===== src/rtl/wav_xfade_sel_if.sv =====
// wav_xfade_sel_if: waveform selector bus (channel data, controls, selected output).
interface wav_xfade_sel_if #(
  parameter int W = 8,
  parameter int N = 4
);
  localparam int SW = $clog2(N);
  logic [N*W-1:0] wav_in;
  logic           sample_en;
  logic           next_in;
  logic           prev_in;
  logic           sel_load;
  logic [SW-1:0]  sel_val;
  logic [W-1:0]   wav;
  logic [SW-1:0]  sel;
  logic           busy;
  modport master (
    output wav_in, sample_en, next_in, prev_in, sel_load, sel_val,
    input  wav, sel, busy
  );
  modport slave (
    input  wav_in, sample_en, next_in, prev_in, sel_load, sel_val,
    output wav, sel, busy
  );
endinterface


===== src/rtl/wav_xfade_sel.sv =====
// wav_xfade_sel: N-channel waveform selector with linear crossfade on selection change.
module wav_xfade_sel #(
  parameter int W       = 8,
  parameter int N       = 4,
  parameter int XF_LOG2 = 4
) (
  input  logic           clk,
  input  logic           rst,
  wav_xfade_sel_if.slave bus
);
  localparam int SW = $clog2(N);
  localparam int K  = XF_LOG2;
  localparam int CW = (K > 0) ? K : 1;
  typedef enum logic {IDLE, FADE} state_t;
  state_t        state, state_d;
  logic [SW-1:0] sel, sel_d, src, src_d, pend, pend_d, base, req, inc, dec;
  logic          pend_v, pend_v_d, busy, busy_d, next_r, prev_r, rise_n, rise_p, req_v;
  logic [CW-1:0] cnt, cnt_d;
  logic [W-1:0]  wav, wav_d, ch_sel, ch_src, blend;
  logic [K:0]    wsrc;
  logic [W+K-1:0] acc;
  logic [W-1:0]  ch [N];
  for (genvar k = 0; k < N; k++) begin : g_ch
    assign ch[k] = bus.wav_in[k*W +: W];
  end
  assign rise_n = bus.next_in & ~next_r;
  assign rise_p = bus.prev_in & ~prev_r;
  // Steps chain off the pending target so repeated presses during a fade accumulate.
  assign base  = pend_v ? pend : sel;
  assign inc   = (base == SW'(N-1)) ? '0 : base + SW'(1);
  assign dec   = (base == '0) ? SW'(N-1) : base - SW'(1);
  assign req_v = bus.sel_load ? (int'(bus.sel_val) < N) : (rise_n ^ rise_p);
  assign req   = bus.sel_load ? bus.sel_val : rise_n ? inc : dec;
  assign ch_sel = ch[sel];
  assign ch_src = ch[src];
  // Weights sum to 2^K, so the sum stays within W+K bits and the shift truncates.
  assign wsrc  = (K+1)'(2**K) - (K+1)'(cnt);
  assign acc   = (W+K)'(ch_src) * (W+K)'(wsrc) + (W+K)'(ch_sel) * (W+K)'(cnt);
  assign blend = W'(acc >> K);
  always_comb begin
    state_d  = state;
    sel_d    = sel;
    src_d    = src;
    cnt_d    = cnt;
    busy_d   = busy;
    pend_d   = pend;
    pend_v_d = pend_v;
    wav_d    = ch_sel;
    if (state == IDLE) begin
      if (req_v && req != sel) begin
        sel_d = req;
        if (K > 0) begin
          src_d   = sel;
          cnt_d   = '0;
          busy_d  = 1'b1;
          state_d = FADE;
        end
      end
    end else begin
      wav_d = blend;
      if (req_v) begin
        pend_d   = req;
        pend_v_d = req != sel;
      end
      if (bus.sample_en) begin
        cnt_d = cnt + CW'(1);
        if (&cnt) begin
          if (pend_v_d) begin
            src_d    = sel;
            sel_d    = pend_d;
            pend_v_d = 1'b0;
          end else begin
            busy_d  = 1'b0;
            state_d = IDLE;
          end
        end
      end
    end
  end
  always_ff @(posedge clk) begin
    if (rst) begin
      state  <= IDLE;
      sel    <= '0;
      src    <= '0;
      cnt    <= '0;
      busy   <= 1'b0;
      pend   <= '0;
      pend_v <= 1'b0;
      wav    <= '0;
      next_r <= 1'b0;
      prev_r <= 1'b0;
    end else begin
      state  <= state_d;
      sel    <= sel_d;
      src    <= src_d;
      cnt    <= cnt_d;
      busy   <= busy_d;
      pend   <= pend_d;
      pend_v <= pend_v_d;
      wav    <= wav_d;
      next_r <= bus.next_in;
      prev_r <= bus.prev_in;
    end
  end
  assign bus.wav  = wav;
  assign bus.sel  = sel;
  assign bus.busy = busy;
endmodule


===== src/flat_wrapper.sv =====
// flat-port wrapper written by rule: the top's interface ports become plain ports
module wav_xfade_sel_flat 
#(
  parameter int W       = 8,
  parameter int N       = 4,
  parameter int XF_LOG2 = 4
)
  (clk, rst, bus_wav_in, bus_sample_en, bus_next_in, bus_prev_in, bus_sel_load, bus_sel_val, bus_wav, bus_sel, bus_busy);
  wav_xfade_sel_if #(.W(W), .N(N)) bus_i ();
  input  logic clk;
  input  logic rst;
  input wire logic [$bits(bus_i.wav_in)-1:0] bus_wav_in;
  input wire logic [$bits(bus_i.sample_en)-1:0] bus_sample_en;
  input wire logic [$bits(bus_i.next_in)-1:0] bus_next_in;
  input wire logic [$bits(bus_i.prev_in)-1:0] bus_prev_in;
  input wire logic [$bits(bus_i.sel_load)-1:0] bus_sel_load;
  input wire logic [$bits(bus_i.sel_val)-1:0] bus_sel_val;
  output wire logic [$bits(bus_i.wav)-1:0] bus_wav;
  output wire logic [$bits(bus_i.sel)-1:0] bus_sel;
  output wire logic [$bits(bus_i.busy)-1:0] bus_busy;
  assign bus_i.wav_in = bus_wav_in;
  assign bus_i.sample_en = bus_sample_en;
  assign bus_i.next_in = bus_next_in;
  assign bus_i.prev_in = bus_prev_in;
  assign bus_i.sel_load = bus_sel_load;
  assign bus_i.sel_val = bus_sel_val;
  assign bus_wav = bus_i.wav;
  assign bus_sel = bus_i.sel;
  assign bus_busy = bus_i.busy;
  wav_xfade_sel #(.W(W), .N(N), .XF_LOG2(XF_LOG2)) u_core (.clk(clk), .rst(rst), .bus(bus_i));
endmodule

===== config.mk =====
export PLATFORM = ihp-sg13g2
export DESIGN_NAME = wav_xfade_sel_flat
export DESIGN_NICKNAME = d
export VERILOG_FILES = /design/src/rtl/wav_xfade_sel_if.sv /design/src/rtl/wav_xfade_sel.sv /design/src/flat_wrapper.sv
export SDC_FILE = /design/constraint.sdc
export NUM_CORES = 1
export LEC_CHECK = 0
export ABC_AREA = 0
export ABC_CLOCK_PERIOD_IN_PS = 4000
export BUFFER_PORTS_ARGS = -buffer_cell sg13g2_buf_2
export CORE_MARGIN = 20
export CORE_UTILIZATION = 60
export CTS_CLUSTER_DIAMETER = 150
export DETAILED_ROUTE_END_ITERATION = 16
export PLACE_DENSITY = 0.83
export SKIP_LAST_GASP = 1
export SYNTH_ARGS = -nofsm -noshare
export SYNTH_HDL_FRONTEND = slang
export SYNTH_SLANG_ARGS = --single-unit

===== constraint.sdc =====
create_clock -name clk -period 4 [get_ports clk]
set_clock_uncertainty 0.2 [all_clocks]
set_input_delay 0.2 -clock clk [delete_from_list [all_inputs] [get_ports clk]]
set_output_delay 0.2 -clock clk [all_outputs]
set_load 0.01 [all_outputs]

# Yosys cells after proc, flatten, opt, wreduce, memory -nomap -nowiden
# Cells that the tools add are included.
[totals] ff_bits=23 latch_bits=0 ramBits=0 romBits=0 input_bits=40 out_inout_bits=11 word_cells=80 n_memories=0
[op_classes] addsub=5 n_mul=2 div_mod_pow=0 order_cmp=2 n_eq_ne=6 shifts=0 muxes=41 bitwise_logic=7 n_reduce_logical=7
[ops] operator="8-bit two-way mux" count=5
[ops] operator="8-bit binary-select mux with 2-bit select" count=2
[ops] operator="2-bit two-way mux" count=16
[ops] operator="1-bit two-way mux" count=15
[ops] operator="12-bit adder" count=1
[ops] operator="8-bit by 4-bit multiplier with 12-bit output" count=1
[ops] operator="8-bit by 5-bit multiplier with 12-bit output" count=1
[ops] operator="4-bit two-way mux" count=3
[ops] operator="4-bit AND reduction" count=3
[ops] operator="2-bit != test, second input constant" count=4
[ops] operator="3-bit greater-or-equal comparator, second input constant" count=2
[ops] operator="2-bit NOT with 3-bit output" count=2
[ops] operator="5-bit by 4-bit subtractor with 5-bit output, first input constant" count=1
[ops] operator="4-bit by 1-bit adder with 4-bit output, second input constant" count=1
[ops] operator="2-bit by 1-bit adder with 2-bit output, second input constant" count=1
[ops] operator="1-bit bitwise AND" count=2
[ops] operator="2-bit equality test, second input constant" count=1
[ops] operator="2-bit logical NOT" count=1
[ops] operator="2-bit != test" count=1
[ops] operator="1-bit NOT" count=2
[ops] operator="2-bit AND reduction" count=1
[ops] operator="2-bit nonzero test" count=1
[ops] operator="2-bit by 1-bit subtractor with 2-bit output, second input constant" count=1
[ops] operator="1-bit logical AND" count=1
[ops] operator="1-bit bitwise XOR" count=1

# Logic depth before layout (Yosys ltp)
# Gate-level depths: netlist of the first run.
[depth] depth_word=12 ltp_mapped=22 mapped_depth_nobuf=16

# Least setup slack after synthesis of the first run
# No wires, ideal clock.
[synth_path] kind="register to register" from="register u_core.sel[0] (netlist: u_core.bus.sel[0])" to="register u_core.wav[7] (netlist: u_core.bus.wav[7])" setup_ps=140 arrival_ps=2613 t_required_ps=3660 path_slack_ps=1047 path_stages_with_launch=20 n_path_buf=4 synth_period_minus_slack_ps=2953 cell_sequence="dfrbpq_1 buf_8 mux4_1 buf_2 a22oi_1 nand3b_1 buf_2 nand3_1 and3_1 o21ai_1 a21oi_2 xnor2_1 xnor2_1 a21oi_1 o21ai_1 nand4_1 buf_4 o21ai_1 nand4_1 a221oi_1"
[synth_via] elab_chain_len=7
[synth_rtl] element="start: declaration" line="wav_xfade_sel.sv:16" rtl="logic [SW-1:0] sel, sel_d, src, src_d, pend, pend_d, base, req, inc, dec;"
[synth_rtl] element="start signal: assignment" line="wav_xfade_sel.sv:94" rtl="sel <= sel_d;"
[synth_rtl] element="2-bit NOT with 3-bit output (implied by the code) *" line="wav_xfade_sel.sv:34" rtl="assign ch_sel = ch[sel];"
[synth_rtl] element="8-bit binary-select mux with 2-bit select *" line="wav_xfade_sel.sv:34"
[synth_rtl] element="8-bit two-way mux (implied by the code) * (2 in a row)" line="wav_xfade_sel.sv:34"
[synth_rtl] element="8-bit by 4-bit multiplier with 12-bit output" line="wav_xfade_sel.sv:38" rtl="assign acc = (W+K)'(ch_src) * (W+K)'(wsrc) + (W+K)'(ch_sel) * (W+K)'(cnt);"
[synth_rtl] element="12-bit adder" line="wav_xfade_sel.sv:38"
[synth_rtl] element="8-bit two-way mux *" line="wav_xfade_sel.sv:49" rtl="if (state == IDLE) begin"
[synth_rtl] element="end signal: assignment" line="wav_xfade_sel.sv:100" rtl="wav <= wav_d;"
[synth_rtl] element="end: declaration" line="wav_xfade_sel.sv:19" rtl="logic [W-1:0] wav, wav_d, ch_sel, ch_src, blend;"
# Every way passes the cells marked *; elsewhere a longest branch is shown, timed or not. The select of a mux whose other input is x is not followed.
# A chain may end at the register's enable or synchronous reset.

# Worst setup path after layout of the first run
# Ends and elaborated chain as after synthesis.

==> impl_metrics.py, run 1 <==
metrics = {
    "clock_tree": {
        "htreeDepth": 2,
        "clk_pin_slew_ps": 50,
        "clk_path_buf_depth": 2,
        "cts_tree": "done",
        "cts_root_buf": "buf_4",
        "clock-sinks": 23,
        "clock_latency_ps": 200,
        "cts_made_buffers": 5,
    },
    "placed_design": {
        "dp_hpwl_um": 16600,
        "gp_congestion": 0.564,
        "port_buffers": 50,
    },
    "sta": {
        "hold_violations": 0,
        "maxSlewViolCount": 0,
        "setup_viol": 0,
        "rsz0062_at_grt": "false",
        "min_period_ps": 3690,
        "slew_headroom_pct": 83.1,
        "fmax_mhz": 271,
        "tightestPinTransition_ps": 423,
        "tns_ps": 0,
        "drv_fanout": 0,
        "min_period_over_period_pct": 92.2,
    },
    "floorplanning": {
        "die_y_um": 164,
        "io_pins": 51,
        "initial_utilization_pct": 61.6,
        "n_tap_cell": 0,
        "std_cell_rows": 32,
        "die_w_um": 164,
        "die_area_um2": 26800,
        "core_um2": 14900,
    },
    "pwr": {
        "powerDensity_nw_per_um2": 129,
        "leakagePower_nw": 377,
        "peakVddDrop_uv": 2960,
    },
    "detailed_routing": {
        "ant_nets": 0,
        "avgRoutedWirePerCell_um": 23.6,
        "drc": 0,
        "dr_total_vias": 5850,
        "initialDrtViolationCount": 482,
        "drtPass1Iterations": 4,
        "wl_um": 20000,
        "viasPerCell": 6.90,
    },
    "critical_path": {
        "required_ps": 3850,
        "crit_chain": "buf_1, mux4_1, a22oi_1, nand3b_1, nand3_1, and3_1, o21ai_1, a21oi_2, xnor2_1, xnor2_1, a21oi_1, o21ai_1, nand4_1, buf_1, a21oi_1, o21ai_1, nand2b_1, a221oi_1",
        "crit_fanout": 8,
        "cp.arrival_ps": 3530,
        "worstSetupPathType": "reg2reg",
        "slowest_stage": "dfrbpq_1",
        "crit_top_cell": "o21ai_1",
        "cp-end-kind": "flip-flop",
        "start_kind": "flip-flop",
        "critPathMaxStageDelay_ps": 380,
    },
    "logic_synthesis": {
        "synth_cell_type_count": 39,
        "syn_inst": 773,
        "syn_avg_cell_area_um2": 11.9,
        "synth_warnings": 1,
        "syn_area_um2": 9200,
        "ys_ff_latch": 23,
        "seq_area_frac_synth_pct": 12.3,
    },
    "outcome": {
        "outcome": "finished clean",
    },
    "finish": {
        "drive_above_1_share_pct": 8.14,
        "fin_util_pct": 64.7,
        "final_common_cell": "nand2_1",
        "antenna-diode-count": 0,
        "area_delta_synth_final_pct": 4.93,
        "layout.nets": 889,
        "layout_common_cells": "nand2_1 (93), o21ai_1 (71), buf_1 (66), nor2_1 (62), xnor2_1 (62)",
        "n_fill_cell": 810,
    },
    "global_routing": {
        "grt_pass1_wl_um": 32500,
        "grt_max_degree": 9,
        "gr-total-overflow": 0,
        "grt_pass1_vias": 5589,
        "grt_antenna_before_repair": 0,
        "grt_usage_pct": 10.0,
    },
    "job": {
        "max-cap-violations": 0,
    },
    "min_path": {
        "worst_hold_path_type": "in2reg",
    },
}
cells by family (layout without fill, tap and decap cells):
logic type / Yosys count / count (layout) / share of synthesized area (%)
AOI/OAI and AO/OA: 210 / 210 / 24.0
other: 1 / 23 / 0.0789
and+or+nand+nor: 325 / 325 / 30.6
DFF: 23 / 23 / 12.3
muxes: 32 / 32 / 9.78
xor gates and xnor gates: 85 / 85 / 13.4
buffers and inverters: 97 / 150 / 9.88
path summary, 6_finish.rpt:
kind	slack, ps	from	cells past startpoint	endpoint
worst max-delay path	310	u_core.bus.sel[0]	18	u_core.bus.wav[7]
worst min register to register	120	u_core.bus.busy	2	u_core.bus.busy
worst min-delay path	70	bus_sample_en	4	u_core.cnt[0]
worst max register to register	310	u_core.bus.sel[0]	18	u_core.bus.wav[7]
through the flow:
stage | hold slack (ps) | power [mW] | std cells | cell area, um2 | setup WS [ps]
final | 72.9 | 1.25 | 848 | 9650 | 314
after global routing | 62.6 | 1.34 | 848 | 9650 | 24.9
after CTS | 65.5 | 1.24 | 843 | 9610 | 175
after detailed placement | 113 | 1.13 | 834 | 9490 | 208
after global placement | 104 | 1.10 | 834 | 9490 | 375
after floorplan | 90.1 | 0.996 | 795 | 9360 | 1050
critical path, delay by kind of cell (launching register included):
| kind | cells | cell delay, ps |
|---|---|---|
| AO/OA/AOI/OAI | 8 | 940 |
| AND/OR/NAND/NOR | 5 | 900 |
| flip-flops | 1 | 380 |
| buffers and inverters | 2 | 440 |
| multiplexers | 1 | 310 |
| XOR/XNOR | 2 | 360 |
area by class of cell:
| class | count | area (um2) | area share (%) |
|---|---|---|---|
| Clock buffer | 5 | 72.6 | 0.752 |
| Clock inverter | 1 | 5.44 | 0.0564 |
| Inverter | 25 | 142 | 1.47 |
| Multi-Input combinational cell | 652 | 7160 | 74.1 |
| Sequential cell | 23 | 1130 | 11.7 |
| Tie cell | 23 | 167 | 1.73 |
| Timing Repair Buffer | 119 | 982 | 10.2 |
state kept, by name (all words and copies together) (netlist names):
name,cells
u_core.state,1
u_core.src,2
u_core.bus.sel,2
u_core.bus.busy,1
u_core.prev_r,1
u_core.cnt,4
u_core.next_r,1
u_core.pend_v,1
u_core.pend,2
u_core.bus.wav,8
synth_stat cells (all sizes together):
| library cell | n | share of area, % |
|---|---|---|
| mux2 | 16 | 3.2 |
| nand2 | 94 | 7.5 |
| a22oi | 31 | 3.7 |
| inv | 25 | 1.5 |
| a221oi | 26 | 4.1 |
| nand4 | 16 | 1.9 |
| nor2b | 17 | 1.7 |
| a21o | 22 | 3.1 |
| o21ai | 71 | 7.0 |
| xnor2 | 62 | 9.8 |
| nor2 | 64 | 5.1 |
| buf | 72 | 8.3 |
| or3 | 4 | 0.55 |
| nand2b | 21 | 2.1 |
| nor4 | 5 | 0.71 |
| and2 | 28 | 2.8 |
| and3 | 6 | 0.83 |
| nor3 | 22 | 2.2 |
| a21oi | 60 | 6.2 |
| tiehi | 1 | 0.079 |
| dfrbpq | 23 | 12 |
| nand3 | 31 | 3.1 |
| nand3b | 8 | 1.1 |
| mux4 | 16 | 6.6 |
| xor2 | 23 | 3.6 |
| and4 | 3 | 0.47 |
| or2 | 6 | 0.59 |
power by group:
part	total [mW]	internal [mW]	switching, mW
Sequential	0.379	0.357	0.0224
Clock	0.100	0.0469	0.0528
Combinational	0.767	0.322	0.445
Total	1.25	0.726	0.520
repair_timing:
item	in CTS	in global routing
hold buffers	3	0
setup endpoints to repair	0	3
resized for setup	0	1
endpoints found under the hold margin	5	0
setup buffers	0	5
per-layer routing:
layer   wire [um]  vias up  global-route usage (%)  part of all wire [%]
Metal5          2        -                       0                 0.010
Metal4       1660        2                   0.532                   8.3
Metal3       8850      305                    15.8                    44
Metal2       9490     2659                    24.9                    47
Metal1          -     2884                       -                     -
No activity file was read; power rests on OpenSTA's default activity.
==> inputs of run 2 (changes only) <==
RECOVER_POWER = 50   (was not set)
==> run 2 against run 1 <==
Against the previous run:
- via count increased by 0.27%
- routed wire length about the same
- highest routed layer unchanged
- sequential power about the same
- die area unchanged
- total power decreased by 0.47%
- first-iteration DRC count decreased by 5.0%
- combinational power decreased by 0.7%
- cell area decreased by 0.23%
- non-clock buffer count unchanged
==> impl_metrics.py, run 2 (synthesis results as in run 1) <==
metrics = {
    "outcome": {
        "outcome": "finished clean",
    },
    "pwr": {
        "p_switching_mw": 0.519,
        "pwr-share-clk_pct": 8.0,
        "swShare_pct": 41.8,
        "combPwrFrac_pct": 61.4,
        "p_seq_share_pct": 30.5,
        "leakagePower_nw": 377,
        "p_int_mw": 0.721,
        "powerDensity_nw_per_um2": 129,
        "peakVddDrop_uv": 2410,
    },
    "critical_path": {
        "slowest_stage": "dfrbpq_1",
        "crit_fanout": 8,
        "crit_top_cell": "o21ai_1",
        "crit_chain": "buf_1, mux4_1, a22oi_1, nand3b_1, nand3_1, and3_1, o21ai_1, a21oi_2, xnor2_1, xnor2_1, a21oi_1, o21ai_1, nand4_1, buf_1, a21oi_1, o21ai_1, nand2b_1, a221oi_1",
        "critPathMaxStageDelay_ps": 380,
        "required_ps": 3840,
        "cp.arrival_ps": 3530,
        "worstSetupPathType": "reg2reg",
        "cp-end-kind": "flip-flop",
        "start_kind": "flip-flop",
    },
    "sta": {
        "maxSlewViolCount": 0,
        "tns_ps": 0,
        "fmax_mhz": 271,
        "hold_violations": 0,
        "drv_fanout": 0,
        "rsz0062_at_grt": "false",
        "whs_ps": 74.1,
        "setup_viol": 0,
        "slew_headroom_pct": 84.2,
        "min_period_over_period_pct": 92.2,
        "min_period_ps": 3690,
        "tightestPinTransition_ps": 396,
    },
    "finish": {
        "layout_common_cells": "nand2_1 (93), buf_1 (78), o21ai_1 (71), nor2_1 (62), xnor2_1 (62)",
        "drive_above_1_share_pct": 6.72,
        "biggestRegsByFlops": "u_core.bus.wav (8), u_core.cnt (4)",
        "final_common_cell": "nand2_1",
        "largest_register_ffs": 8,
        "register_area_um2": 1130,
        "multiInputGateArea_um2": 7160,
        "antenna-diode-count": 0,
        "largest_register": "u_core.bus.wav",
        "n_fill_cell": 813,
        "layout.nets": 889,
        "area_delta_synth_final_pct": 4.69,
    },
    "detailed_routing": {
        "dr_total_vias": 5866,
        "wl_um": 20000,
        "ant_nets": 0,
        "avgRoutedWirePerCell_um": 23.6,
        "initialDrtViolationCount": 458,
        "drtPass1Iterations": 4,
        "drc": 0,
        "viasPerCell": 6.92,
    },
    "placed_design": {
        "dp_hpwl_um": 16600,
        "gp_congestion": 0.564,
        "port_buffers": 50,
    },
    "global_routing": {
        "grt_antenna_before_repair": 0,
        "gr-total-overflow": 0,
        "grt_pass1_vias": 5589,
        "grt_usage_pct": 10.0,
        "grt_max_degree": 9,
        "grt_pass1_wl_um": 32500,
    },
    "clock_tree": {
        "clock_latency_ps": 190,
        "cts_made_buffers": 5,
        "clock-sinks": 23,
        "htreeDepth": 2,
        "cts_tree": "done",
        "clk_pin_slew_ps": 50,
        "cts_root_buf": "buf_4",
        "clk_path_buf_depth": 2,
    },
    "floorplanning": {
        "std_cell_rows": 32,
        "die_y_um": 164,
        "n_tap_cell": 0,
        "io_pins": 51,
        "initial_utilization_pct": 61.6,
        "core_um2": 14900,
        "die_w_um": 164,
        "die_area_um2": 26800,
    },
    "min_path": {
        "worst_hold_path_type": "in2reg",
    },
    "job": {
        "max-cap-violations": 0,
    },
}
run 2: changes by cell type in the layout (fill, tap and decap cells not counted):
cell	before	now
buf_1	66	78
buf_2	50	38
run 2: timing repair:
item                                   4_1_cts  5_1_grt
setup endpoints to repair                    0        3
setup buffers                                0        5
endpoints found under the hold margin        5        0
hold buffers                                 3        0
resized for setup                            0        1
run 2: cell type report:
type                    instances  area share, %
clock buffers                   5          0.754
repair buffers                119           9.97
inverters                      25           1.47
multi-input cells             652           74.3
tie cells                      23           1.73
flip-flops and latches         23           11.7
clock inverters                 1         0.0565
run 2: path summary, 6_finish.rpt:
path                                   startpoint                 to  slack, ps  cells after the start
worst max register to register  u_core.bus.sel[0]  u_core.bus.wav[7]        310                     18
worst min register to register    u_core.bus.busy    u_core.bus.busy        120                      2
worst min-delay path                bus_sample_en      u_core.cnt[0]         70                      4
worst max-delay path            u_core.bus.sel[0]  u_core.bus.wav[7]        310                     18
run 2: per-stage QoR:
stage	setup slack [ps]	instances	area (um2)	util, %	power, mW
2_1_floorplan	1050	795	9360	-	0.996
3_3_place_gp	375	834	9490	63.6	1.10
3_5_place_dp	208	834	9490	63.6	1.13
4_1_cts	175	843	9610	64.4	1.24
5_1_grt	24.9	848	9630	64.5	1.33
6_report	313	848	9630	64.5	1.24
run 2: metal layers:
layer | wire (um) | GRT usage, % | vias up
Metal1 | - | - | 2887
Metal2 | 9450 | 24.9 | 2661
Metal3 | 8900 | 15.8 | 314
Metal4 | 1670 | 0.532 | 4
Metal5 | 13 | 0 | -
run 2: worst max-delay path, delay by kind of cell (launching register included):
family                 cells  cell delay [ps]
buffers and inverters      2              440
flip-flops                 1              380
AO/OA/AOI/OAI              8              940
AND/OR/NAND/NOR            5              890
XOR/XNOR                   2              360
multiplexers               1              310
run 2: power by group through the flow:
stage          Combinational [mW]  Clock, mW  Sequential [mW]
5_1_grt                     0.838      0.113            0.382
3_3_place_gp                0.720          0            0.382
2_1_floorplan               0.622          0            0.375
6_report                    0.762     0.0994            0.379
3_5_place_dp                0.749          0            0.383
4_1_cts                     0.754      0.103            0.379
==> inputs of run 3 (changes only) <==
CTS_BUF_LIST = sg13g2_buf_2   (was not set)
==> run 3 against run 2 <==
Against the previous run:
- routed wire length increased by 0.21%
- critical path depth unchanged
- non-clock buffer count unchanged
- global-route usage is essentially flat
- maximum frequency shrank 0.39%
- count of clock-buffer cells in the layout unchanged
- via count decreased by 0.12%
- setup slack worse by 15 ps
- sequential power barely moved
- cell area fell by 0.28%
- largest power group unchanged
==> impl_metrics.py, run 3 (synthesis results as in run 1) <==
metrics = {
    "clock_tree": {
        "clk_path_buf_depth": 2,
        "cts_made_buffers": 5,
        "cts_tree": "done",
        "cts_root_buf": "buf_2",
        "clock-sinks": 23,
        "htreeDepth": 2,
        "clk_pin_slew_ps": 70,
        "clock_latency_ps": 200,
    },
    "sta": {
        "maxSlewViolCount": 0,
        "setup_viol": 0,
        "min_period_over_period_pct": 92.5,
        "fmax_mhz": 270,
        "rsz0062_at_grt": "false",
        "hold_violations": 0,
        "min_period_ps": 3700,
        "drv_fanout": 0,
        "setup_ws_ps": 299,
        "tns_ps": 0,
        "tightestPinTransition_ps": 420,
        "slew_headroom_pct": 83.2,
    },
    "placed_design": {
        "place_inst": 834,
        "dp_hpwl_um": 16600,
        "place_ws_ps": 208,
        "gp_congestion": 0.564,
        "port_buffers": 50,
    },
    "finish": {
        "n_fill_cell": 816,
        "fin_util_pct": 64.4,
        "layout_common_cells": "nand2_1 (93), buf_1 (78), o21ai_1 (71), nor2_1 (62), xnor2_1 (62)",
        "final_common_cell": "nand2_1",
        "layout.nets": 889,
        "area_delta_synth_final_pct": 4.40,
        "register_area_um2": 1130,
        "largest_register": "u_core.bus.wav",
        "biggestRegsByFlops": "u_core.bus.wav (8), u_core.cnt (4)",
        "drive_above_1_share_pct": 6.72,
        "antenna-diode-count": 0,
        "multiInputGateArea_um2": 7160,
        "largest_register_ffs": 8,
        "finalNonFillerCells": 848,
    },
    "detailed_routing": {
        "drtPass1Iterations": 4,
        "wl_um": 20100,
        "avgRoutedWirePerCell_um": 23.7,
        "viasPerCell": 6.91,
        "drc": 0,
        "metal4_length_um": 1490,
        "dr_total_vias": 5859,
        "ant_nets": 0,
        "wl_metal2_um": 9680,
        "initialDrtViolationCount": 425,
        "dr_wl_metal3_um": 8870,
    },
    "critical_path": {
        "cp-end-kind": "flip-flop",
        "cp.arrival_ps": 3550,
        "rr_worst_depth": 18,
        "path_delay_family": "compound AO/OA/AOI/OAI gates",
        "critPathMaxStageDelay_ps": 400,
        "path_depth": 18,
        "worstSetupPathType": "reg2reg",
        "critPathBufInv": 2,
        "start_kind": "flip-flop",
        "crit_top_cell": "o21ai_1",
        "crit_chain": "buf_1, mux4_1, a22oi_1, nand3b_1, nand3_1, and3_1, o21ai_1, a21oi_2, xnor2_1, xnor2_1, a21oi_1, o21ai_1, nand4_1, buf_1, a21oi_1, o21ai_1, nand2b_1, a221oi_1",
        "crit_fanout": 8,
        "slowest_stage": "dfrbpq_1",
        "required_ps": 3850,
    },
    "global_routing": {
        "grt_antenna_before_repair": 0,
        "grt_pass1_vias": 5593,
        "grt_pass1_wl_um": 32600,
        "grt_usage_pct": 10.0,
        "gr-total-overflow": 0,
        "grt_max_degree": 9,
    },
    "outcome": {
        "outcome": "finished clean",
    },
    "floorplanning": {
        "n_tap_cell": 0,
        "die_area_um2": 26800,
        "core_um2": 14900,
        "die_w_um": 164,
        "std_cell_rows": 32,
        "initial_utilization_pct": 61.6,
        "io_pins": 51,
        "die_y_um": 164,
    },
    "min_path": {
        "min_path_cells": 4,
        "worst_hold_path_type": "in2reg",
    },
    "job": {
        "max-cap-violations": 0,
    },
    "pwr": {
        "leakagePower_nw": 378,
        "peakVddDrop_uv": 1950,
        "fin_total_pwr_mw": 1.22,
        "powerDensity_nw_per_um2": 127,
    },
}
==> run 3: changes by cell type in the layout (fill, tap and decap cells not counted) <==
cell,before,now
buf_4,5,0
buf_2,38,43
==> run 3: power by group <==
part           switching [mW]  internal [mW]
logic                   0.446          0.317
clock network          0.0513         0.0259
registers              0.0220          0.354
total                   0.519          0.698
==> run 3: metrics by stage <==
step | hold slack, ps | cell area (um2)
2_1_floorplan | 90.1 | 9360
3_3_place_gp | 104 | 9490
3_5_place_dp | 113 | 9490
4_1_cts | 54.3 | 9590
5_1_grt | 43.8 | 9600
6_report | 66.4 | 9600
==> run 3: path summary, 6_finish.rpt <==
kind,end,slack [ps],from
min,u_core.cnt[0],70,bus_sample_en
max reg2reg,u_core.bus.wav[7],300,u_core.bus.sel[0]
max,u_core.bus.wav[7],300,u_core.bus.sel[0]
min reg2reg,u_core.bus.busy,130,u_core.bus.busy
==> run 3: metal layers <==
layer   track usage (%)  part of all wire [%]  up-vias
Metal3             15.9                    44      298
Metal4            0.497                   7.4        5
Metal2             24.8                    48     2671
Metal5                0                  0.10        -
Metal1                -                     -     2885
==> run 3: what timing repair did <==
action	4_1_cts	5_1_grt
hold buffers	3	0
setup buffers	0	5
gates resized for setup	0	1
endpoints found under the hold margin	5	0
endpoints found under the setup margin	0	3
==> run 3: area by class of cell <==
cell class                 instances  area share (%)
multi-input combinational        652            74.5
timing repair buffer             119            9.99
clock inverter                     1          0.0567
sequential                        23            11.8
inverter                          25            1.47
tie                               23            1.74
clock buffer                       5           0.472
==> run 3: tightest hold or removal path, stage by stage <==
cell	delay, ps
buf_2	70
xor2_1	60
a22oi_1	70
nor2_1	40
